This design was run with a modified .lib file in place of the original IHP SG13G2 PDK's. Gate delays, capacitances and power were changed (see the excerpt below), so these are not the results of the original IHP SG13G2. The PDK's .lef, .gds and wire RC files are unchanged.

<file path="config.mk">
export PLATFORM = ihp-sg13g2
export DESIGN_NAME = hasti_interconnect_flat
export DESIGN_NICKNAME = d
export VERILOG_FILES = /design/src/rtl/hasti_interconnect_pkg.sv /design/src/rtl/hasti_interconnect_if.sv /design/src/rtl/hasti_interconnect_addr_decoder.sv /design/src/rtl/hasti_interconnect.sv /design/src/flat_wrapper.sv
export SDC_FILE = /design/constraint.sdc
export NUM_CORES = 1
export LEC_CHECK = 0
export BUFFER_PORTS_ARGS = -buffer_cell sg13g2_buf_2
export CORE_ASPECT_RATIO = 1.2
export CORE_UTILIZATION = 35
export CTS_CLUSTER_DIAMETER = 100
export DETAILED_ROUTE_END_ITERATION = 6
export GPL_TIMING_DRIVEN = 0
export LIB_FILES = /design/modified/sg13g2_stdcell_typ_1p20V_25C.lib
export PLACE_DENSITY = 0.9
export SLEW_MARGIN = 0
export SYNTH_ARGS = -nofsm -noshare
export SYNTH_HDL_FRONTEND = slang
export SYNTH_SLANG_ARGS = --single-unit
</file>
<file path="constraint.sdc">
create_clock -name hclk -period 1 [get_ports hclk]
set_input_delay 0.2 -clock hclk [delete_from_list [all_inputs] [get_ports hclk]]
set_output_delay 0.2 -clock hclk [all_outputs]
set_load 0.1 [all_outputs]
</file>
<file path="src/rtl/hasti_interconnect_pkg.sv">
// Shared HASTI types and the default vscale address map (ROM, SRAM, I/O).
package pk_hasti;

  typedef enum logic {OKAY = 1'b0, ERROR = 1'b1} hresp_t;

  typedef enum logic [1:0] {IDLE = 2'b00, BUSY = 2'b01, NONSEQ = 2'b10, SEQ = 2'b11} htrans_t;

  typedef enum logic [1:0] {OK = 2'd0, ERR1 = 2'd1, ERR2 = 2'd2} ic_state_t;

  localparam logic [31:0] addr_rom = 32'h0000_0000;
  localparam logic [31:0] size_rom = 32'h0001_0000;
  localparam logic [31:0] addr_ram = 32'h0001_0000;
  localparam logic [31:0] size_ram = 32'h0001_0000;
  localparam logic [31:0] addr_io  = 32'h4000_0000;

endpackage

</file>
<file path="src/rtl/hasti_interconnect_if.sv">
// Single-master / N-slave HASTI bus bundle; m_* is the master link, s_* the shared slave side.
interface hasti_interconnect_if
  import pk_hasti::*;
#(
  parameter int NSLV = 3,
  parameter int AW   = 32,
  parameter int DW   = 32
);
  logic [AW-1:0]            m_haddr;
  logic                     m_hwrite;
  logic [2:0]               m_hsize;
  logic [2:0]               m_hburst;
  logic [3:0]               m_hprot;
  logic [1:0]               m_htrans;
  logic                     m_hmastlock;
  logic [DW-1:0]            m_hwdata;
  logic [DW-1:0]            m_hrdata;
  logic                     m_hready;
  logic                     m_hresp;

  logic [NSLV-1:0]          s_hsel;
  logic [AW-1:0]            s_haddr;
  logic                     s_hwrite;
  logic [2:0]               s_hsize;
  logic [2:0]               s_hburst;
  logic [3:0]               s_hprot;
  logic [1:0]               s_htrans;
  logic                     s_hmastlock;
  logic [DW-1:0]            s_hwdata;
  logic [NSLV-1:0][DW-1:0]  s_hrdata;
  logic [NSLV-1:0]          s_hreadyout;
  logic [NSLV-1:0]          s_hresp;

  modport master (
    output m_haddr, m_hwrite, m_hsize, m_hburst, m_hprot, m_htrans, m_hmastlock, m_hwdata,
    input  m_hrdata, m_hready, m_hresp
  );

  // m_hready doubles as every slave's hready input
  modport slave (
    input  s_hsel, s_haddr, s_hwrite, s_hsize, s_hburst, s_hprot, s_htrans, s_hmastlock,
           s_hwdata, m_hready,
    output s_hrdata, s_hreadyout, s_hresp
  );

  modport ic (
    input  m_haddr, m_hwrite, m_hsize, m_hburst, m_hprot, m_htrans, m_hmastlock, m_hwdata,
           s_hrdata, s_hreadyout, s_hresp,
    output m_hrdata, m_hready, m_hresp,
           s_hsel, s_haddr, s_hwrite, s_hsize, s_hburst, s_hprot, s_htrans, s_hmastlock,
           s_hwdata
  );
endinterface

</file>
<file path="src/rtl/hasti_interconnect_addr_decoder.sv">
// Priority address decoder: lowest matching slave index wins, hit_def when nothing matches.
module hasti_addr_decoder #(
  parameter int                       NSLV     = 3,
  parameter int                       AW       = 32,
  parameter logic [NSLV-1:0][AW-1:0]  SLV_BASE = '0,
  parameter logic [NSLV-1:0][AW-1:0]  SLV_MASK = '0
) (
  input  logic [AW-1:0]   haddr,
  output logic [NSLV-1:0] hsel,
  output logic            hit_def
);

  always_comb begin
    hsel    = '0;
    hit_def = 1'b1;
    for (int i = 0; i < NSLV; i++) begin
      if (hit_def && ((haddr & SLV_MASK[i]) == SLV_BASE[i])) begin
        hsel[i] = 1'b1;
        hit_def = 1'b0;
      end
    end
  end

endmodule

</file>
<file path="src/rtl/hasti_interconnect.sv">
// HASTI interconnect: one master, NSLV slaves, built-in ERROR default slave and
// a per-transfer watchdog that aborts a hung slave data phase with ERROR.
module hasti_interconnect
  import pk_hasti::*;
#(
  parameter int                       NSLV     = 3,
  parameter int                       AW       = 32,
  parameter int                       DW       = 32,
  parameter logic [NSLV-1:0][AW-1:0]  SLV_BASE = {addr_io, addr_ram, addr_rom},
  parameter logic [NSLV-1:0][AW-1:0]  SLV_MASK = {32'hC000_0000, ~(size_ram - 32'd1),
                                                  ~(size_rom - 32'd1)},
  parameter int                       TIMEOUT  = 64
) (
  input logic              hclk,
  input logic              hreset,
  hasti_interconnect_if.ic bus
);

  localparam int             SW  = $clog2(NSLV + 1);
  localparam logic [SW-1:0]  DEF = SW'(NSLV);

  logic [NSLV-1:0] hsel;
  logic            hit_def;
  logic [SW-1:0]   asel, dsel;
  logic            dact;
  ic_state_t       state, state_d;
  logic            sel_ready, sel_resp;
  logic [DW-1:0]   sel_rdata;
  logic            hready, hresp;
  logic            waiting, fire, enter_err;

  hasti_addr_decoder #(
    .NSLV(NSLV), .AW(AW), .SLV_BASE(SLV_BASE), .SLV_MASK(SLV_MASK)
  ) u_dec (
    .haddr   (bus.m_haddr),
    .hsel    (hsel),
    .hit_def (hit_def)
  );

  assign bus.s_hsel      = hsel;
  assign bus.s_haddr     = bus.m_haddr;
  assign bus.s_hwrite    = bus.m_hwrite;
  assign bus.s_hsize     = bus.m_hsize;
  assign bus.s_hburst    = bus.m_hburst;
  assign bus.s_hprot     = bus.m_hprot;
  assign bus.s_htrans    = bus.m_htrans;
  assign bus.s_hmastlock = bus.m_hmastlock;
  assign bus.s_hwdata    = bus.m_hwdata;

  always_comb begin
    asel = DEF;
    for (int i = 0; i < NSLV; i++)
      if (hsel[i]) asel = SW'(i);
  end

  // Default slave reads as zero-wait OKAY; its active-transfer ERROR comes from the FSM
  always_comb begin
    sel_ready = 1'b1;
    sel_resp  = OKAY;
    sel_rdata = '0;
    for (int i = 0; i < NSLV; i++) begin
      if (dsel == SW'(i)) begin
        sel_ready = bus.s_hreadyout[i];
        sel_resp  = bus.s_hresp[i];
        sel_rdata = bus.s_hrdata[i];
      end
    end
  end

  always_comb begin
    hready = sel_ready;
    hresp  = sel_resp;
    case (state)
      ERR1:    begin hready = 1'b0; hresp = ERROR; end
      ERR2:    begin hready = 1'b1; hresp = ERROR; end
      default: ;
    endcase
  end

  assign bus.m_hready = hready;
  assign bus.m_hresp  = hresp;
  assign bus.m_hrdata = sel_rdata;

  assign waiting   = (state == OK) && (dsel != DEF) && dact && !sel_ready;
  assign enter_err = hready && hit_def && bus.m_htrans[1];

  // ERR2 accepts a new address phase, so a back-to-back unmapped access re-enters ERR1
  always_comb begin
    state_d = state;
    case (state)
      OK:      if (fire || enter_err) state_d = ERR1;
      ERR1:    state_d = ERR2;
      ERR2:    state_d = enter_err ? ERR1 : OK;
      default: state_d = OK;
    endcase
  end

  always_ff @(posedge hclk or posedge hreset) begin
    if (hreset) begin
      state <= OK;
      dsel  <= DEF;
      dact  <= 1'b0;
    end else begin
      state <= state_d;
      if (hready) begin
        dsel <= asel;
        dact <= bus.m_htrans[1];
      end
    end
  end

  generate
    if (TIMEOUT > 0) begin : g_wdog
      localparam int WCW = $clog2(TIMEOUT + 1);
      logic [WCW-1:0] wcnt;

      always_ff @(posedge hclk or posedge hreset) begin
        if (hreset)       wcnt <= '0;
        else if (waiting) wcnt <= wcnt + 1'b1;
        else              wcnt <= '0;
      end

      assign fire = waiting && (wcnt == WCW'(TIMEOUT - 1));
    end else begin : g_nowdog
      assign fire = 1'b0;
    end
  endgenerate

endmodule

</file>
<file path="src/flat_wrapper.sv">
// flat-port wrapper written by rule: the top's interface ports become plain ports
module hasti_interconnect_flat import pk_hasti::*;
#(
  parameter int                       NSLV     = 3,
  parameter int                       AW       = 32,
  parameter int                       DW       = 32,
  parameter logic [NSLV-1:0][AW-1:0]  SLV_BASE = {addr_io, addr_ram, addr_rom},
  parameter logic [NSLV-1:0][AW-1:0]  SLV_MASK = {32'hC000_0000, ~(size_ram - 32'd1),
                                                  ~(size_rom - 32'd1)},
  parameter int                       TIMEOUT  = 64
)
  (hclk, hreset, bus_m_haddr, bus_m_hwrite, bus_m_hsize, bus_m_hburst, bus_m_hprot, bus_m_htrans, bus_m_hmastlock, bus_m_hwdata, bus_s_hrdata, bus_s_hreadyout, bus_s_hresp, bus_m_hrdata, bus_m_hready, bus_m_hresp, bus_s_hsel, bus_s_haddr, bus_s_hwrite, bus_s_hsize, bus_s_hburst, bus_s_hprot, bus_s_htrans, bus_s_hmastlock, bus_s_hwdata);
  hasti_interconnect_if #(.NSLV(NSLV), .AW(AW), .DW(DW)) bus_i ();
  input logic hclk;
  input logic hreset;
  input wire logic [$bits(bus_i.m_haddr)-1:0] bus_m_haddr;
  input wire logic [$bits(bus_i.m_hwrite)-1:0] bus_m_hwrite;
  input wire logic [$bits(bus_i.m_hsize)-1:0] bus_m_hsize;
  input wire logic [$bits(bus_i.m_hburst)-1:0] bus_m_hburst;
  input wire logic [$bits(bus_i.m_hprot)-1:0] bus_m_hprot;
  input wire logic [$bits(bus_i.m_htrans)-1:0] bus_m_htrans;
  input wire logic [$bits(bus_i.m_hmastlock)-1:0] bus_m_hmastlock;
  input wire logic [$bits(bus_i.m_hwdata)-1:0] bus_m_hwdata;
  input wire logic [$bits(bus_i.s_hrdata)-1:0] bus_s_hrdata;
  input wire logic [$bits(bus_i.s_hreadyout)-1:0] bus_s_hreadyout;
  input wire logic [$bits(bus_i.s_hresp)-1:0] bus_s_hresp;
  output wire logic [$bits(bus_i.m_hrdata)-1:0] bus_m_hrdata;
  output wire logic [$bits(bus_i.m_hready)-1:0] bus_m_hready;
  output wire logic [$bits(bus_i.m_hresp)-1:0] bus_m_hresp;
  output wire logic [$bits(bus_i.s_hsel)-1:0] bus_s_hsel;
  output wire logic [$bits(bus_i.s_haddr)-1:0] bus_s_haddr;
  output wire logic [$bits(bus_i.s_hwrite)-1:0] bus_s_hwrite;
  output wire logic [$bits(bus_i.s_hsize)-1:0] bus_s_hsize;
  output wire logic [$bits(bus_i.s_hburst)-1:0] bus_s_hburst;
  output wire logic [$bits(bus_i.s_hprot)-1:0] bus_s_hprot;
  output wire logic [$bits(bus_i.s_htrans)-1:0] bus_s_htrans;
  output wire logic [$bits(bus_i.s_hmastlock)-1:0] bus_s_hmastlock;
  output wire logic [$bits(bus_i.s_hwdata)-1:0] bus_s_hwdata;
  assign bus_i.m_haddr = bus_m_haddr;
  assign bus_i.m_hwrite = bus_m_hwrite;
  assign bus_i.m_hsize = bus_m_hsize;
  assign bus_i.m_hburst = bus_m_hburst;
  assign bus_i.m_hprot = bus_m_hprot;
  assign bus_i.m_htrans = bus_m_htrans;
  assign bus_i.m_hmastlock = bus_m_hmastlock;
  assign bus_i.m_hwdata = bus_m_hwdata;
  assign bus_i.s_hrdata = bus_s_hrdata;
  assign bus_i.s_hreadyout = bus_s_hreadyout;
  assign bus_i.s_hresp = bus_s_hresp;
  assign bus_m_hrdata = bus_i.m_hrdata;
  assign bus_m_hready = bus_i.m_hready;
  assign bus_m_hresp = bus_i.m_hresp;
  assign bus_s_hsel = bus_i.s_hsel;
  assign bus_s_haddr = bus_i.s_haddr;
  assign bus_s_hwrite = bus_i.s_hwrite;
  assign bus_s_hsize = bus_i.s_hsize;
  assign bus_s_hburst = bus_i.s_hburst;
  assign bus_s_hprot = bus_i.s_hprot;
  assign bus_s_htrans = bus_i.s_htrans;
  assign bus_s_hmastlock = bus_i.s_hmastlock;
  assign bus_s_hwdata = bus_i.s_hwdata;
  hasti_interconnect #(.NSLV(NSLV), .AW(AW), .DW(DW), .SLV_BASE(SLV_BASE), .SLV_MASK(SLV_MASK), .TIMEOUT(TIMEOUT)) u_core (.hclk(hclk), .hreset(hreset), .bus(bus_i));
endmodule
</file>
<file path="ihp-sg13g2_excerpts/config.mk">
# Some lines of ihp-sg13g2/config.mk
# A value set with ?= is a default, which the design's own settings replace.
export DONT_USE_CELLS += \
sg13g2_lgcp_1 \
sg13g2_sighold \
sg13g2_slgcp_1 \
sg13g2_dfrbp_2
export CORE_MARGIN ?= 17.5
export PLACE_DENSITY ?= 0.65
export MIN_ROUTING_LAYER    ?= Metal2
export MAX_ROUTING_LAYER    ?= Metal5
</file>
<file path="ihp-sg13g2_excerpts/tech.lef">
# Some lines of ihp-sg13g2/lef/sg13g2_tech.lef
LAYER Metal2
  TYPE ROUTING ;
  DIRECTION VERTICAL ;
  PITCH 0.48 ;
  WIDTH 0.20 ;
END Metal2
LAYER Metal3
  TYPE ROUTING ;
  DIRECTION HORIZONTAL ;
  PITCH 0.42 ;
  WIDTH 0.20 ;
END Metal3
LAYER Metal4
  TYPE ROUTING ;
  DIRECTION VERTICAL ;
  PITCH 0.48 ;
  WIDTH 0.20 ;
END Metal4
LAYER Metal5
  TYPE ROUTING ;
  DIRECTION HORIZONTAL ;
  PITCH 0.42 ;
  WIDTH 0.20 ;
END Metal5
# Some lines of ihp-sg13g2/lef/sg13g2_stdcell.lef
SITE CoreSite
  CLASS CORE ;
  SIZE 0.48 BY 3.78 ;
END CoreSite
</file>
<file path="ihp-sg13g2_excerpts/setRC.tcl">
# Some lines of ihp-sg13g2/setRC.tcl
# Resistance in kohm and capacitance in pF, per um of wire. Final timing uses extracted values instead.
set_layer_rc -layer Metal2 -resistance 2.53519E-03 -capacitance 1.69121E-04
set_layer_rc -layer Metal3 -resistance 1.54329E-03 -capacitance 1.82832E-04
set_layer_rc -layer Metal4 -resistance 6.31424E-04 -capacitance 1.66454E-04
set_layer_rc -layer Metal5 -resistance 6.84051E-04 -capacitance 8.57431E-05
set_wire_rc -signal -resistance 2.07259E-03 -capacitance 1.73072E-04
set_wire_rc -clock -resistance 2.48603E-03 -capacitance 1.44812E-04
</file>
<file path="ihp-sg13g2_excerpts/modified/cells.lib">
/* Modified .lib (not the original IHP SG13G2 values) */
/* Excerpt of the modified library that the flow read. It holds, for a selection of cell families,
   the type with the most total area after synthesis of the first run. Some cells of the worst setup
   path after synthesis of the first run are included. Delay tables are given for some arcs of that
   path, cut to the rows and columns near its slews and loads. Further tables are examples, with
   their first few index points only. Everything else is left out. */
/* /design/modified/sg13g2_stdcell_typ_1p20V_25C.lib (modified) */
library (sg13g2_stdcell_typ_1p20V_25C) {
  delay_model : table_lookup;
  capacitive_load_unit (1,pf);
  leakage_power_unit : "1pW";
  time_unit : "1ns";
  voltage_unit : "1V";
  nom_voltage : 1.2;
  power_lut_template (POWER_7x7ds1) {
    variable_1 : input_transition_time;
    variable_2 : total_output_net_capacitance;
  }
  lu_table_template (TIMING_DELAY_7x7ds1) {
    variable_1 : input_net_transition;
    variable_2 : total_output_net_capacitance;
  }
  power_lut_template (passive_POWER_7x1ds1) {
    variable_1 : input_transition_time;
  }
  cell (sg13g2_a21oi_1) {
    area : 9.072;
    cell_leakage_power : 178.584;
    pin (Y) {
      direction : "output";
      function : "!((A1*A2)+B1)";
      timing () {
        related_pin : "A2";
        timing_sense : negative_unate;
        timing_type : combinational;
        cell_fall (TIMING_DELAY_7x7ds1) {
          index_1 ("0.0966, 0.174, 0.3294");
          index_2 ("0.001, 0.0234, 0.039");
          values ( \
            "0.0768767, 0.186118, 0.254531", \
            "0.0969433, 0.220398, 0.291566", \
            "0.124853, 0.276932, 0.356367" \
          );
        }
      }
      internal_power () {
        related_pin : "B1";
        rise_power (POWER_7x7ds1) {
          index_1 ("0.0186, 0.0966");
          index_2 ("0.001, 0.0234, 0.039");
          values ( \
            "0.00295441, 0.00354387, 0.00348949", \
            "0.0028761, 0.00321601, 0.00327929" \
          );
        }
      }
    }
    pin (A1) {
      direction : "input";
      capacitance : 0.00379754;
    }
    pin (A2) {
      direction : "input";
      capacitance : 0.00384236;
    }
    pin (B1) {
      direction : "input";
      capacitance : 0.00362665;
    }
  }
  cell (sg13g2_and4_1) {
    area : 14.5152;
    cell_leakage_power : 189.886;
    pin (X) {
      direction : "output";
      function : "(A*B*C*D)";
      timing () {
        related_pin : "A";
        timing_sense : positive_unate;
        timing_type : combinational;
        cell_rise (TIMING_DELAY_7x7ds1) {
          index_1 ("0.0186, 0.0966");
          index_2 ("0.001, 0.0234");
          values ( \
            "0.0830616, 0.143555", \
            "0.105018, 0.166011" \
          );
        }
      }
    }
    pin (A) {
      direction : "input";
      capacitance : 0.00236977;
    }
    pin (B) {
      direction : "input";
      capacitance : 0.00249579;
    }
    pin (C) {
      direction : "input";
      capacitance : 0.00249119;
    }
    pin (D) {
      direction : "input";
      capacitance : 0.00249915;
    }
  }
  cell (sg13g2_buf_1) {
    area : 7.2576;
    cell_leakage_power : 143.412;
    pin (X) {
      direction : "output";
      function : "A";
      timing () {
        related_pin : "A";
        timing_sense : positive_unate;
        timing_type : combinational;
        cell_rise (TIMING_DELAY_7x7ds1) {
          index_1 ("0.0186, 0.0966");
          index_2 ("0.039, 0.0648, 0.108");
          values ( \
            "0.11599, 0.168498, 0.256207", \
            "0.140799, 0.193224, 0.281068" \
          );
        }
      }
      internal_power () {
        related_pin : "A";
        rise_power (POWER_7x7ds1) {
          index_1 ("0.0186, 0.0966");
          index_2 ("0.001, 0.0234");
          values ( \
            "0.00874306, 0.00937036", \
            "0.00832787, 0.00884204" \
          );
        }
      }
    }
    pin (A) {
      direction : "input";
      capacitance : 0.00294241;
    }
  }
  cell (sg13g2_buf_2) {
    area : 9.072;
    pin (X) {
      direction : "output";
      function : "A";
      timing () {
        related_pin : "A";
        timing_sense : positive_unate;
        timing_type : combinational;
        cell_rise (TIMING_DELAY_7x7ds1) {
          index_1 ("0.0186, 0.0966, 0.174");
          index_2 ("0.001, 0.0468");
          values ( \
            "0.0409299, 0.0921275", \
            "0.0682611, 0.120248", \
            "0.0859451, 0.139013" \
          );
        }
      }
    }
    pin (A) {
      direction : "input";
      capacitance : 0.00340504;
    }
  }
  cell (sg13g2_dfrbpq_1) {
    area : 48.9888;
    cell_leakage_power : 1046.56;
    pin (Q) {
      direction : "output";
      function : "IQ";
      timing () {
        related_pin : "CLK";
        timing_sense : non_unate;
        timing_type : rising_edge;
        cell_rise (TIMING_DELAY_7x7ds1) {
          index_1 ("0.0186, 0.0966");
          index_2 ("0.001, 0.0234");
          values ( \
            "0.0922241, 0.130718", \
            "0.114391, 0.153224" \
          );
        }
      }
    }
    pin (CLK) {
      direction : "input";
      capacitance : 0.00362828;
      internal_power () {
        rise_power (passive_POWER_7x1ds1) {
          index_1 ("0.0186, 0.0966");
          values ( \
            "0.0160179, 0.0154577" \
          );
        }
      }
    }
    pin (D) {
      direction : "input";
      capacitance : 0.0018597;
    }
    pin (RESET_B) {
      direction : "input";
      capacitance : 0.00666352;
    }
    ff (IQ,IQN) {
      clear : "RESET_B'";
      clocked_on : "CLK";
      next_state : "D";
    }
  }
  cell (sg13g2_inv_1) {
    area : 5.4432;
    cell_leakage_power : 151.208;
    pin (Y) {
      direction : "output";
      function : "!(A)";
      timing () {
        related_pin : "A";
        timing_sense : negative_unate;
        timing_type : combinational;
        cell_rise (TIMING_DELAY_7x7ds1) {
          index_1 ("0.0186, 0.0966");
          index_2 ("0.001, 0.0234, 0.039");
          values ( \
            "0.0133671, 0.055183, 0.0832891", \
            "0.0258917, 0.0827964, 0.112022" \
          );
        }
      }
    }
    pin (A) {
      direction : "input";
      capacitance : 0.0029248;
    }
  }
  cell (sg13g2_mux2_1) {
    area : 18.144;
    cell_leakage_power : 416.313;
    pin (X) {
      direction : "output";
      function : "(!S*A0)+(S*A1)";
      timing () {
        related_pin : "A0";
        timing_sense : positive_unate;
        timing_type : combinational;
        cell_rise (TIMING_DELAY_7x7ds1) {
          index_1 ("0.0186, 0.0966, 0.174");
          index_2 ("0.001, 0.0234");
          values ( \
            "0.0474351, 0.0898365", \
            "0.068758, 0.111359", \
            "0.083268, 0.126405" \
          );
        }
      }
    }
    pin (A0) {
      direction : "input";
      capacitance : 0.00400399;
    }
    pin (A1) {
      direction : "input";
      capacitance : 0.00415384;
    }
    pin (S) {
      direction : "input";
      capacitance : 0.00727245;
    }
  }
  cell (sg13g2_nand3_1) {
    area : 9.072;
    cell_leakage_power : 208.372;
    pin (Y) {
      direction : "output";
      function : "!(A*B*C)";
      timing () {
        related_pin : "A";
        timing_sense : negative_unate;
        timing_type : combinational;
        cell_rise (TIMING_DELAY_7x7ds1) {
          index_1 ("0.0186, 0.0966");
          index_2 ("0.001, 0.0234");
          values ( \
            "0.0245939, 0.0858117", \
            "0.0473224, 0.127073" \
          );
        }
      }
    }
    pin (A) {
      direction : "input";
      capacitance : 0.00276458;
    }
    pin (B) {
      direction : "input";
      capacitance : 0.00288911;
    }
    pin (C) {
      direction : "input";
      capacitance : 0.00286;
    }
  }
  cell (sg13g2_nor2b_1) {
    area : 9.072;
    cell_leakage_power : 282.66;
    pin (Y) {
      direction : "output";
      function : "!(A+!B_N)";
      timing () {
        related_pin : "A";
        timing_sense : negative_unate;
        timing_type : combinational;
        cell_rise (TIMING_DELAY_7x7ds1) {
          index_1 ("0.0186, 0.0966, 0.174");
          index_2 ("0.001, 0.0234");
          values ( \
            "0.0293173, 0.139513", \
            "0.0483509, 0.168789", \
            "0.0586115, 0.196546" \
          );
        }
      }
    }
    pin (A) {
      direction : "input";
      capacitance : 0.00359588;
    }
    pin (B_N) {
      direction : "input";
      capacitance : 0.00278709;
    }
  }
  cell (sg13g2_o21ai_1) {
    area : 9.072;
    cell_leakage_power : 245.682;
    pin (Y) {
      direction : "output";
      function : "!((A1+A2)*B1)";
      timing () {
        related_pin : "A2";
        timing_sense : negative_unate;
        timing_type : combinational;
        cell_rise (TIMING_DELAY_7x7ds1) {
          index_1 ("0.0186, 0.0966");
          index_2 ("0.039, 0.0648, 0.108");
          values ( \
            "0.304312, 0.471042, 0.749419", \
            "0.338133, 0.504974, 0.783992" \
          );
        }
      }
    }
    pin (A1) {
      direction : "input";
      capacitance : 0.00431558;
    }
    pin (A2) {
      direction : "input";
      capacitance : 0.00427597;
    }
    pin (B1) {
      direction : "input";
      capacitance : 0.00410833;
    }
  }
  cell (sg13g2_or3_1) {
    area : 12.7008;
    cell_leakage_power : 179.227;
    pin (X) {
      direction : "output";
      function : "(A+B+C)";
      timing () {
        related_pin : "A";
        timing_sense : positive_unate;
        timing_type : combinational;
        cell_rise (TIMING_DELAY_7x7ds1) {
          index_1 ("0.0186, 0.0966, 0.174");
          index_2 ("0.001, 0.0234");
          values ( \
            "0.0497084, 0.101792", \
            "0.0811903, 0.133577", \
            "0.102594, 0.155822" \
          );
        }
      }
    }
    pin (A) {
      direction : "input";
      capacitance : 0.00324279;
    }
    pin (B) {
      direction : "input";
      capacitance : 0.00315954;
    }
    pin (C) {
      direction : "input";
      capacitance : 0.00300385;
    }
  }
  cell (sg13g2_xor2_1) {
    area : 14.5152;
    cell_leakage_power : 354.849;
    pin (X) {
      direction : "output";
      function : "(A^B)";
      timing () {
        related_pin : "A";
        timing_sense : non_unate;
        timing_type : combinational;
        cell_rise (TIMING_DELAY_7x7ds1) {
          index_1 ("0.0186, 0.0966, 0.174");
          index_2 ("0.001, 0.0234");
          values ( \
            "0.0458064, 0.14872", \
            "0.0681249, 0.174538", \
            "0.081783, 0.196271" \
          );
        }
      }
    }
    pin (A) {
      direction : "input";
      capacitance : 0.00591763;
    }
    pin (B) {
      direction : "input";
      capacitance : 0.00528968;
    }
  }
}
</file>
The following results are with the modified .lib, not the original.
### Use of the excerpt's cells after synthesis of the first run

Instances and area
* buf_1: count 91, total area 660.4 um2
* dfrbpq_1: count 12, total area 587.9 um2
* a21oi_1: count 35, total area 317.5 um2
* nor2b_1: count 35, total area 317.5 um2
* nand3_1: count 34, total area 308.4 um2
* o21ai_1: count 32, total area 290.3 um2
* mux2_1: count 6, total area 108.9 um2
* xor2_1: count 4, total area 58.1 um2
* buf_2: count 6, total area 54.4 um2
* and4_1: count 2, total area 29.0 um2
* inv_1: count 5, total area 27.2 um2
* or3_1: count 2, total area 25.4 um2
* other types (11): count 30, total area 290.3 um2
* total: count 294, total area 3075.4 um2

### Worst setup path after synthesis of the first run, arc by arc

Ideal clock, no wire load.

* path kind: flip-flop to output port
* clock arrival at the launching flip-flop: 0.0000 ns

Arc by arc
* dfrbpq_1: timing arc CLK to Q, transitions rise to rise, input slew 0.0000 ns, fanout 3, load 0.0138 pF, cell delay 0.1089 ns
* buf_2: timing arc A to X, transitions rise to rise, input slew 0.0392 ns, fanout 10, load 0.0328 pF, cell delay 0.0839 ns
* buf_1: timing arc A to X, transitions rise to rise, input slew 0.0564 ns, fanout 10, load 0.0390 pF, cell delay 0.1280 ns
* a21oi_1: timing arc A2 to Y, transitions rise to fall, input slew 0.1217 ns, fanout 1, load 0.0040 pF, cell delay 0.0988 ns
* o21ai_1: timing arc A2 to Y, transitions fall to rise, input slew 0.0585 ns, fanout 1, load 0.1000 pF, cell delay 0.7155 ns

* arrival: 1.1351 ns
* data required time: 0.8000 ns
* slack: -0.3351 ns

The following results are with the modified .lib, not the original.
==> results of run 1 <==
cell type report:
class	count	area, um^2	share of cell area (%)
inverters	5	32.7	0.498
plain buffers	95	914	13.9
multi-input cells	180	1960	29.9
repair buffers	265	3010	45.9
clock buffers	3	43.5	0.664
flip-flops and latches	12	591	9.02
clock inverters	1	5.44	0.0830
per-stage QoR:
step / util (%) / TNS (ns) / total power [uW] / setup WS [ns]
after global routing: 78.5 / -1.84 / 4070 / -0.105
after global placement: 63.6 / -0.00747 / 2990 / -0.00747
final: 78.5 / -0.491 / 3970 / -0.0474
after CTS: 73.9 / -0.0166 / 3710 / -0.0166
after floorplan: - / -8.46 / 2420 / -0.237
after detailed placement: 65.4 / -8.10 / 3050 / -0.329
worst reg2reg max path: stages, from the launching register on:
cell      delay [ns]
dfrbpq_2        0.12
buf_1           0.06
buf_8           0.05
buf_8           0.05
mux2_2          0.10
nor3_2          0.03
nor4_2          0.17
buf_1           0.13
mux2_1          0.12
per-layer routing:
layer | GRT usage (%) | wire, um | vias to the layer above
Metal4 | 1.07 | 1830 | 14
Metal5 | 0 | 51 | -
Metal3 | 19.7 | 7590 | 237
Metal1 | - | - | 1463
Metal2 | 37.8 | 10100 | 1464
kinds of logic (layout without fill, tap and decap cells):
group                     Yosys count  count (layout)  synth area share (%)
AOI/OAI and AO/OA                  69              69                  20.6
and+or+nand+nor                    99              99                  29.7
DFF                                12              12                  19.1
muxes                               6               6                  3.54
xor gates and xnor gates            6               6                  2.83
buffers and inverters             102             369                  24.1
worst paths after layout:
kind | to | start
max in group asynchronous | u_core.g_wdog.wcnt[5] | hreset
hold reg to reg | u_core.dact | u_core.dact
hold / removal | u_core.dact | u_core.dact
setup reg to reg | u_core.dsel[0] | u_core.dsel[0]
setup / recovery | bus_m_hready | u_core.dsel[0]
min in group asynchronous | u_core.dsel[1] | hreset
where the power goes:
part           total, uW  switching [uW]  internal [uW]
combinational       2680            1500           1180
sequential           995            17.1            978
clock                298             124            174
total               3970            1640           2330
cell usage in the layout, fill, tap and decap left out:
cell type / count
buf_2: 203
buf_1: 88
buf_4: 47
nand3_1: 34
o21ai_1: 32
a21oi_2: 21
nor2b_1: 19
nor2b_2: 16
a21oi_1: 15
buf_8: 15
buf_16: 10
dfrbpq_1: 10
nor2_1: 9
inv_1: 5
mux2_1: 5
xor2_1: 4
nor4_2: 3
nand2_1: 3
nor4_1: 2
nor3_1: 2
nor3_2: 2
and2_1: 2
or3_1: 2
xnor2_1: 2
dfrbpq_2: 2
and4_2: 1
and4_1: 1
mux2_2: 1
nand2b_2: 1
inv_4: 1
nand2b_1: 1
or2_1: 1
a21o_1: 1
registers in the layout, summed over array words and instances, names as in the netlist:
register	cells
u_core.g_wdog.wcnt	7
u_core.dsel	2
u_core.dact	1
u_core.state	2
what timing repair did:
action                     CTS  global route
resized for setup          100            52
setup buffers                6             6
pin swaps                   24            44
setup endpoints to repair   36            36
==> key figures, run 1 <==
Placement
  – Cell Count Post-Placement: approximately 550
  – Placed instance area: 0.00546 mm^2
  – Routability Congestion: 0.761
  – Port buffer count: between 200 and 250
  – Post-DP HPWL: 14,900 um

Critical path
  – Crit-path max FO: 4
  – Crit path largest cell delay: 0.17 ns
  – CP required: 0.80 ns
  – Critical path buffers and inverters: 4
  – Levels on crit path: 7
  – Critical Path AT: approximately 0.85 ns
  – Reg2reg path depth: 8
  – Crit-path cells: buf_1, buf_8, buf_8, mux2_2, nor3_2, nor4_2, buf_8
  – CP top delay family: buffers and inverters
  – Kind of capture point of the worst setup path: output pin
  – Startpoint Class: flip-flop
  – CP max stage cell: nor4_2
  – Critical setup path kind: reg -> out
  – Most common cell on crit path: buf_8
  – Reg2Reg Setup Slack: ~0.090 ns

STA
  – # setup viols final: 19
  – Fin Clk Skew: 0.00117 ns
  – Tcrit/Tclk final: 105%
  – Worst-margin pin slew: 0.223 ns
  – Final Hold Vio Count: 0
  – Fmax: between 0.9 and 1 GHz
  – Post-route setup slack: -0.0474 ns
  – Max-fanout violation count: 0
  – RSZ-0062 raised after global routing: yes
  – Final hold slack: 0.193 ns
  – Final Critical Period: 1.05 ns
  – Fin. max-slew vios: 0
  – Rel. slew slack: 91.1%

Min path
  – Worst min-delay path category: reg -> reg
  – Hold Crit Depth: 1

Run status
  – Status: complete, but fails checks
  – Failing checks: negative setup slack

Floorplan
  – Die ar.: ~0.017 mm^2
  – Core Area: 0.00835 mm^2
  – IO Pins: 297
  – Chip Width: 121 um
  – Tapcell count: 0
  – Initial Utilization: between 30% and 40%
  – # rows: 26
  – Die span in y: 138 um

Global routing
  – First-pass GRT wire length: about 25,000 um
  – Antenna violations before repair: 0
  – GR Overflow Total: 0
  – Global Route Usage Sum: 14.2%
  – Vias in the first global route: 3,016
  – Largest net degree at the start of global routing: 9

Finish
  – # diodes: 0
  – Final #Nets: 744
  – Fillers: 333
  – Syn-to-layout area delta: 113%
  – Finished Layout Cells: ~560
  – Share of cells above drive strength 1: 57.6%
  – Final instance area: between 0.006 and 0.007 mm^2

Route
  – DRT Wirelength: around 20,000 um
  – Routed Antenna Nets: 0
  – Initial DRC count: between 300 and 400
  – Router iterations before antenna repair: 4
  – DR vias: roughly 3,200
  – WL/cell: about 35 um
  – Vias/cell: 5.66
  – Drt drc: 0

Logic synthesis
  – Commonest cells in the synthesized netlist: buf_1 (91), a21oi_1 (35), nor2b_1 (35), nand3_1 (34), o21ai_1 (32)
  – Synth cell types: 23
  – Largest area contributor in the netlist: buf_1
  – Syn. warnings: 1
  – Gate Count Post-Synth: around 300
  – Post-synth top area share: 21.5%
  – Ys flop type: dfrbpq_1
  – Seq/Total Area, Yosys: 19.1%
  – Top-count cell post-synth: buf_1
  – Post-synthesis cell area: slightly above 0.003 mm^2
  – Avg Inst Size Synth: 10.5 um^2
  – Post-Syn Nets: around 480
  – Seq cells post-synth: 12
  – Synth top area cells: buf_1 (21%), dfrbpq_1 (19%), a21oi_1 (10%)

Power and ir drop
  – Worst VDD drop: 5.85 mV
  – Leakage: 0.293 uW
  – Power density cells: 606 mW/mm^2

Clock network
  – Clock Tree Buf Depth: 2
  – CTS Hold Bufs: 0
  – Clk slew on worst S/H paths: 0.04 ns
  – Clk sinks: 12
  – Clock latency on the worst-skew pair: ~0.13 ns
  – H-tree levels: 1
  – Number of buffers created by CTS: 3
  – CTS tree: done
  – Root buffer cell: buf_4

Job
  – Total of max-cap violations: 0
Power figures use the tool's default switching activity.
==> run 2: changes to the inputs <==
==> constraint.sdc (replaced) <==
create_clock -name hclk -period 1.35 [get_ports hclk]
set_input_delay 0.27 -clock hclk [delete_from_list [all_inputs] [get_ports hclk]]
set_output_delay 0.27 -clock hclk [all_outputs]
set_load 0.1 [all_outputs]
The following results are with the modified .lib, not the original.
==> run 2 against run 1 <==
Against the previous run: the run now ends clean; first-iteration DRC count down 24%; register-to-register slack better by 0.51 ns; final cell count down 1.6%; worst setup slack better by 0.12 ns; via count down 10%; clock-buffer cell count unchanged; die area unchanged.
==> key figures, run 2 (same netlist as run 1, synthesis figures left out) <==
Route
  – WL/cell: 29.0 um
  – Routed Antenna Nets: 0
  – Router iterations before antenna repair: 4
  – Metal3 WL: 6300 um
  – Vias/cell: 5.18
  – DR vias: 2,859
  – Routed length on Metal2: 9090 um
  – Initial DRC count: 301
  – DRT Wirelength: 16,000 um
  – Drt drc: 0
  – Metal4 WL: between 600 and 700 um

Global routing
  – GR Overflow Total: 0
  – Global Route Usage Sum: 12.4%
  – Largest net degree at the start of global routing: 9
  – Metal4 Usage GRT: 0%
  – First-pass GRT wire length: around 22,000 um
  – Grt Metal3 use: 17.2%
  – Antenna violations before repair: 0
  – Metal2 Use GR: 33.9%
  – Vias in the first global route: 2,734
  – Busiest grt layer: Metal2

Critical path
  – Startpoint Class: flip-flop
  – Crit-path max FO: 8
  – Kind of capture point of the worst setup path: output pin
  – Critical Path AT: 1.01 ns
  – CP max stage cell: buf_2
  – CP top delay family: buffers and inverters
  – Crit path largest cell delay: 0.18 ns
  – Reg2Reg Setup Slack: 0.60 ns
  – Critical path buffers and inverters: 5
  – Most common cell on crit path: buf_2
  – CP required: 1.08 ns
  – Crit-path cells: buf_2, buf_4, buf_2, buf_1, a21oi_1, o21ai_1, buf_2
  – Critical setup path kind: reg -> out

Floorplan
  – Tapcell count: 0
  – Core Area: 0.00835 mm^2
  – Die span in y: about 140 um
  – Initial Utilization: 36.8%
  – Chip Width: 121 um
  – Die ar.: 0.0166 mm^2
  – # rows: 26
  – IO Pins: 297

Clock network
  – Clock Tree Buf Depth: 2
  – Clk sinks: 12
  – Number of buffers created by CTS: 3
  – Root buffer cell: buf_4
  – CTS tree: done
  – H-tree levels: 1
  – CTS Hold Bufs: 0
  – Clock latency on the worst-skew pair: 0.13 ns
  – Post-CTS Setup Bufs: 0
  – Clk slew on worst S/H paths: 0.04 ns

STA
  – # setup viols final: 0
  – Tcrit/Tclk final: between 90% and 100%
  – Post-route setup slack: 0.0695 ns
  – Rel. slew slack: 88.8%
  – Fin Clk Skew: 0.00257 ns
  – Fmax: ~0.78 GHz
  – Final Hold Vio Count: 0
  – RSZ-0062 raised after global routing: no
  – Worst-margin pin slew: between 0.2 and 0.3 ns
  – Max-fanout violation count: 0
  – Final Critical Period: 1.28 ns
  – Final hold slack: 0.192 ns
  – Fin. max-slew vios: 0

Finish
  – Syn-to-layout area delta: 80.4%
  – Final design utilization: 66.4%
  – Share of cells above drive strength 1: 47.5%
  – Final #Nets: about 740
  – Commonest non-fill, non-tap cell in the layout: buf_2
  – # diodes: 0
  – Finished Layout Cells: between 500 and 600
  – Final instance area: roughly 0.0055 mm^2
  – Top reg by flops: u_core.g_wdog.wcnt
  – Max reg flops: 7
  – Top Registers: u_core.g_wdog.wcnt: 7 flops, u_core.dsel: 2 flops, u_core.state: 2 flops
  – Most frequent cells in the layout: buf_2 (235), buf_1 (96), nor2b_1 (35), a21oi_1 (35), nand3_1 (34)

Placement
  – Routability Congestion: 0.745
  – Post-DP HPWL: 14,600 um
  – Cell Count Post-Placement: around 550
  – Port buffer count: ~240
  – Post-Place Setup Slack: -0.0564 ns
  – Placed instance area: 0.00536 mm^2

Job
  – Total of max-cap violations: 0

Power and ir drop
  – Worst VDD drop: 4.36 mV
  – Power density cells: 451 mW/mm^2
  – Leakage: 0.334 uW

Min path
  – Worst min-delay path category: reg -> reg

Run status
  – Status: complete, no violations
-- run 2: cell types whose count changed in the layout (fill, tap and decap cells not counted), moves of 8 or more --
cell | previous run | this run
buf_2 | 203 | 235
buf_4 | 47 | 23
buf_8 | 15 | 1
buf_1 | 88 | 96
a21oi_2 | 21 | 1
nor2b_2 | 16 | 0
buf_16 | 10 | 0
nor2b_1 | 19 | 35
a21oi_1 | 15 | 35
-- run 2: cell type report --
type | instances | area, um^2
Sequential cell | 12 | 590
Clock buffer | 3 | 43.5
Buffer | 97 | 731
Timing Repair Buffer | 255 | 2410
Inverter | 5 | 27.2
Multi-Input combinational cell | 180 | 1750
Fill cell | 448 | 2800
-- run 2: worst paths after layout --
check,from,endpoint,depth (start not counted)
max in group asynchronous,hreset,u_core.g_wdog.wcnt[1],3
hold reg to reg,u_core.dact,u_core.dact,1
min in group asynchronous,hreset,u_core.dsel[0],3
setup reg to reg,u_core.dsel[1],u_core.dsel[1],4
setup / recovery,u_core.dsel[0],bus_m_hrdata[17],7
hold / removal,u_core.dact,u_core.dact,1
-- run 2: report_power, final --
part	switching (uW)	internal [uW]
Sequential	10.3	724
Combinational	1000	548
Clock	91.0	126
-- run 2: worst reg2reg max path, delay by kind of cell (launching register included) --
kind            cells  stage delay [ns]
simple gates        2             0.36
mux                 1             0.14
flops               1             0.14
compound gates      1             0.07
-- run 2: per-layer routing --
layer   up-vias  share of wire [%]
Metal1     1440                  -
Metal2     1304                 57
Metal3      115                 39
Metal4        0                3.8
Metal5        -                  0
-- run 2: timing repair --
action                                  CTS  global route
endpoints found under the hold margin     0             0
resized for setup                        19            13
endpoints found under the setup margin   28            28
pin swaps                                 1             2
-- run 2: through the flow --
step                TNS, ns  power, uW
floorplan            -0.479       1760
global placement          0       2180
detailed placement   -0.292       2230
CTS                       0       2470
global route              0       2570
finish                    0       2500
==> run 3: changes to the inputs <==
--- a/config.mk
+++ b/config.mk
@@ -6,13 +6,16 @@
 export NUM_CORES = 1
 export LEC_CHECK = 0
 export BUFFER_PORTS_ARGS = -buffer_cell sg13g2_buf_2
+export CELL_PAD_IN_SITES_DETAIL_PLACEMENT = 1
+export CELL_PAD_IN_SITES_GLOBAL_PLACEMENT = 1
 export CORE_ASPECT_RATIO = 1.2
-export CORE_UTILIZATION = 35
+export CORE_UTILIZATION = 21
 export CTS_CLUSTER_DIAMETER = 100
 export DETAILED_ROUTE_END_ITERATION = 6
 export GPL_TIMING_DRIVEN = 0
 export LIB_FILES = /design/modified/sg13g2_stdcell_typ_1p20V_25C.lib
-export PLACE_DENSITY = 0.9
+export PLACE_DENSITY = 0.91
+export RECOVER_POWER = 25
 export SLEW_MARGIN = 0
 export SYNTH_ARGS = -nofsm -noshare
 export SYNTH_HDL_FRONTEND = slang
The following results are with the modified .lib, not the original.
==> run 3 against run 2 <==
Against the previous run: flip-flop and latch count unchanged; critical path depth unchanged; highest routed layer unchanged; design area down 0.26%.
==> key figures, run 3 (same netlist as run 1, synthesis figures left out) <==
STA
  – Fin Clk Skew: about 0.0031 ns
  – Rel. slew slack: between 80% and 90%
  – Fmax: 0.783 GHz
  – Max-fanout violation count: 0
  – Fin. max-slew vios: 0
  – Tcrit/Tclk final: between 90% and 100%
  – RSZ-0062 raised after global routing: no
  – Final Hold Vio Count: 0
  – Post-route setup slack: 0.0729 ns
  – Final hold slack: 0.190 ns
  – Worst-margin pin slew: around 0.31 ns
  – Final Critical Period: 1.28 ns
  – # setup viols final: 0

Global routing
  – GR Overflow Total: 0
  – Vias in the first global route: approximately 3,000
  – Global Route Usage Sum: 8.92%
  – Largest net degree at the start of global routing: 9
  – Antenna violations before repair: 0
  – First-pass GRT wire length: 24,000 um

Floorplan
  – # rows: 34
  – Core Area: 0.0141 mm^2
  – Tapcell count: 0
  – Chip Width: 145 um
  – Die span in y: 168 um
  – IO Pins: 297
  – Die ar.: 0.0244 mm^2
  – Initial Utilization: approximately 22%

Power and ir drop
  – Leakage: 0.772 uW
  – Worst VDD drop: 6.26 mV
  – Internal: approximately 1400 uW
  – Share of total power in sequential cells: approximately 29%
  – Gate power share: 62.1%
  – Power density cells: 452 mW/mm^2
  – P_sw: 1110 uW
  – Clock power frac: 8.6%
  – Sw frac: 44.3%

Route
  – Vias/cell: 4.86
  – DR vias: 2,684
  – WL/cell: 30.8 um
  – Initial DRC count: 63
  – Router iterations before antenna repair: 4
  – Drt drc: 0
  – DRT Wirelength: 17,000 um
  – Routed Antenna Nets: 0

Clock network
  – Clk sinks: 12
  – CTS tree: done
  – Clock latency on the worst-skew pair: 0.13 ns
  – Clock Tree Buf Depth: 2
  – H-tree levels: 1
  – Clk slew on worst S/H paths: 0.04 ns
  – Post-CTS Setup Bufs: 0
  – Root buffer cell: buf_4
  – Number of buffers created by CTS: 3

Finish
  – Top Registers: u_core.g_wdog.wcnt: 7 flops, u_core.dsel: 2 flops, u_core.state: 2 flops
  – Share of cells above drive strength 1: 44.6%
  – # diodes: 0
  – Max reg flops: 7
  – Most frequent cells in the layout: buf_2 (217), buf_1 (113), nor2b_1 (35), a21oi_1 (35), nand3_1 (34)
  – Final #Nets: 736
  – Top reg by flops: u_core.g_wdog.wcnt
  – Fillers: 1,181
  – Commonest non-fill, non-tap cell in the layout: buf_2
  – Syn-to-layout area delta: 79.9%
  – Final design utilization: between 30 and 40%

Critical path
  – CP required: around 1.1 ns
  – Critical setup path kind: reg -> out
  – Critical Path AT: 1.01 ns
  – Kind of capture point of the worst setup path: output pin
  – Startpoint Class: flip-flop
  – Crit-path max FO: 8

Placement
  – Port buffer count: 235
  – Post-DP HPWL: 15,500 um
  – Post-Place Setup Slack: -0.0855 ns
  – Routability Congestion: between 0.6 and 0.7

Job
  – Total of max-cap violations: 0

Min path
  – Worst min-delay path category: reg -> reg

Run status
  – Status: complete, no violations
## run 3: final timing paths
kind	from	slack (ns)	end	depth (start not counted)
worst max-delay path	u_core.dsel[0]	0.07	bus_m_hrdata[14]	7
worst min-delay path	u_core.g_wdog.wcnt[0]	0.19	u_core.g_wdog.wcnt[0]	1
worst max register to register	u_core.dsel[1]	0.54	u_core.dsel[0]	4
worst min register to register	u_core.g_wdog.wcnt[0]	0.19	u_core.g_wdog.wcnt[0]	1
max in group asynchronous	hreset	0.85	u_core.g_wdog.wcnt[1]	3
min in group asynchronous	hreset	0.40	u_core.dact	3
## run 3: timing repair
item | in CTS | in global routing
resized for setup | 27 | 12
gates cloned | 0 | 0
setup endpoints to repair | 32 | 32
hold buffers | 0 | 0
pin swaps | 1 | 5
endpoints found under the hold margin | 0 | 0
## run 3: layout make-up
class                   count  area (um^2)  share of cell area (%)
repair buffers            255         2400                    43.4
plain buffers              97          726                    13.1
clock buffers               3         43.5                   0.787
multi-input cells         180         1750                    31.5
flip-flops and latches     12          590                    10.7
inverters                   5         29.0                   0.525
## run 3: power by group through the flow
stage / registers (uW) / clock network, uW / logic, uW
6_report: 735 / 214 / 1550
5_1_grt: 736 / 229 / 1610
4_1_cts: 734 / 217 / 1550
3_5_place_dp: 741 / 0 / 1500
3_3_place_gp: 740 / 0 / 1450
2_1_floorplan: 737 / 0 / 1030
## run 3: critical path: stages, from the launching register on
cell and delay [ns]:
dfrbpq_2 0.12, buf_2 0.07, buf_8 0.06, buf_2 0.07, buf_1 0.15, a21oi_1 0.11
o21ai_1 0.12, buf_2 0.18
## run 3: routing by layer
metal	wire, um	share of wire [%]	up-vias	track usage (%)
Metal4	203	1.2	0	0
Metal3	6610	39	34	12.4
Metal2	10200	60	1211	24.9
Metal1	-	-	1439	-
Metal5	0	0	-	0
## run 3: through the flow
step                      TNS, ns  power (uW)  std cells  cell area, um^2
after floorplan            -0.479        1760        294             3090
after CTS                       0        2500        552             5520
final                           0        2500        552             5530
after detailed placement    -1.09        2240        549             5360
after global placement          0        2190        529             5220
after global routing            0        2580        552             5530
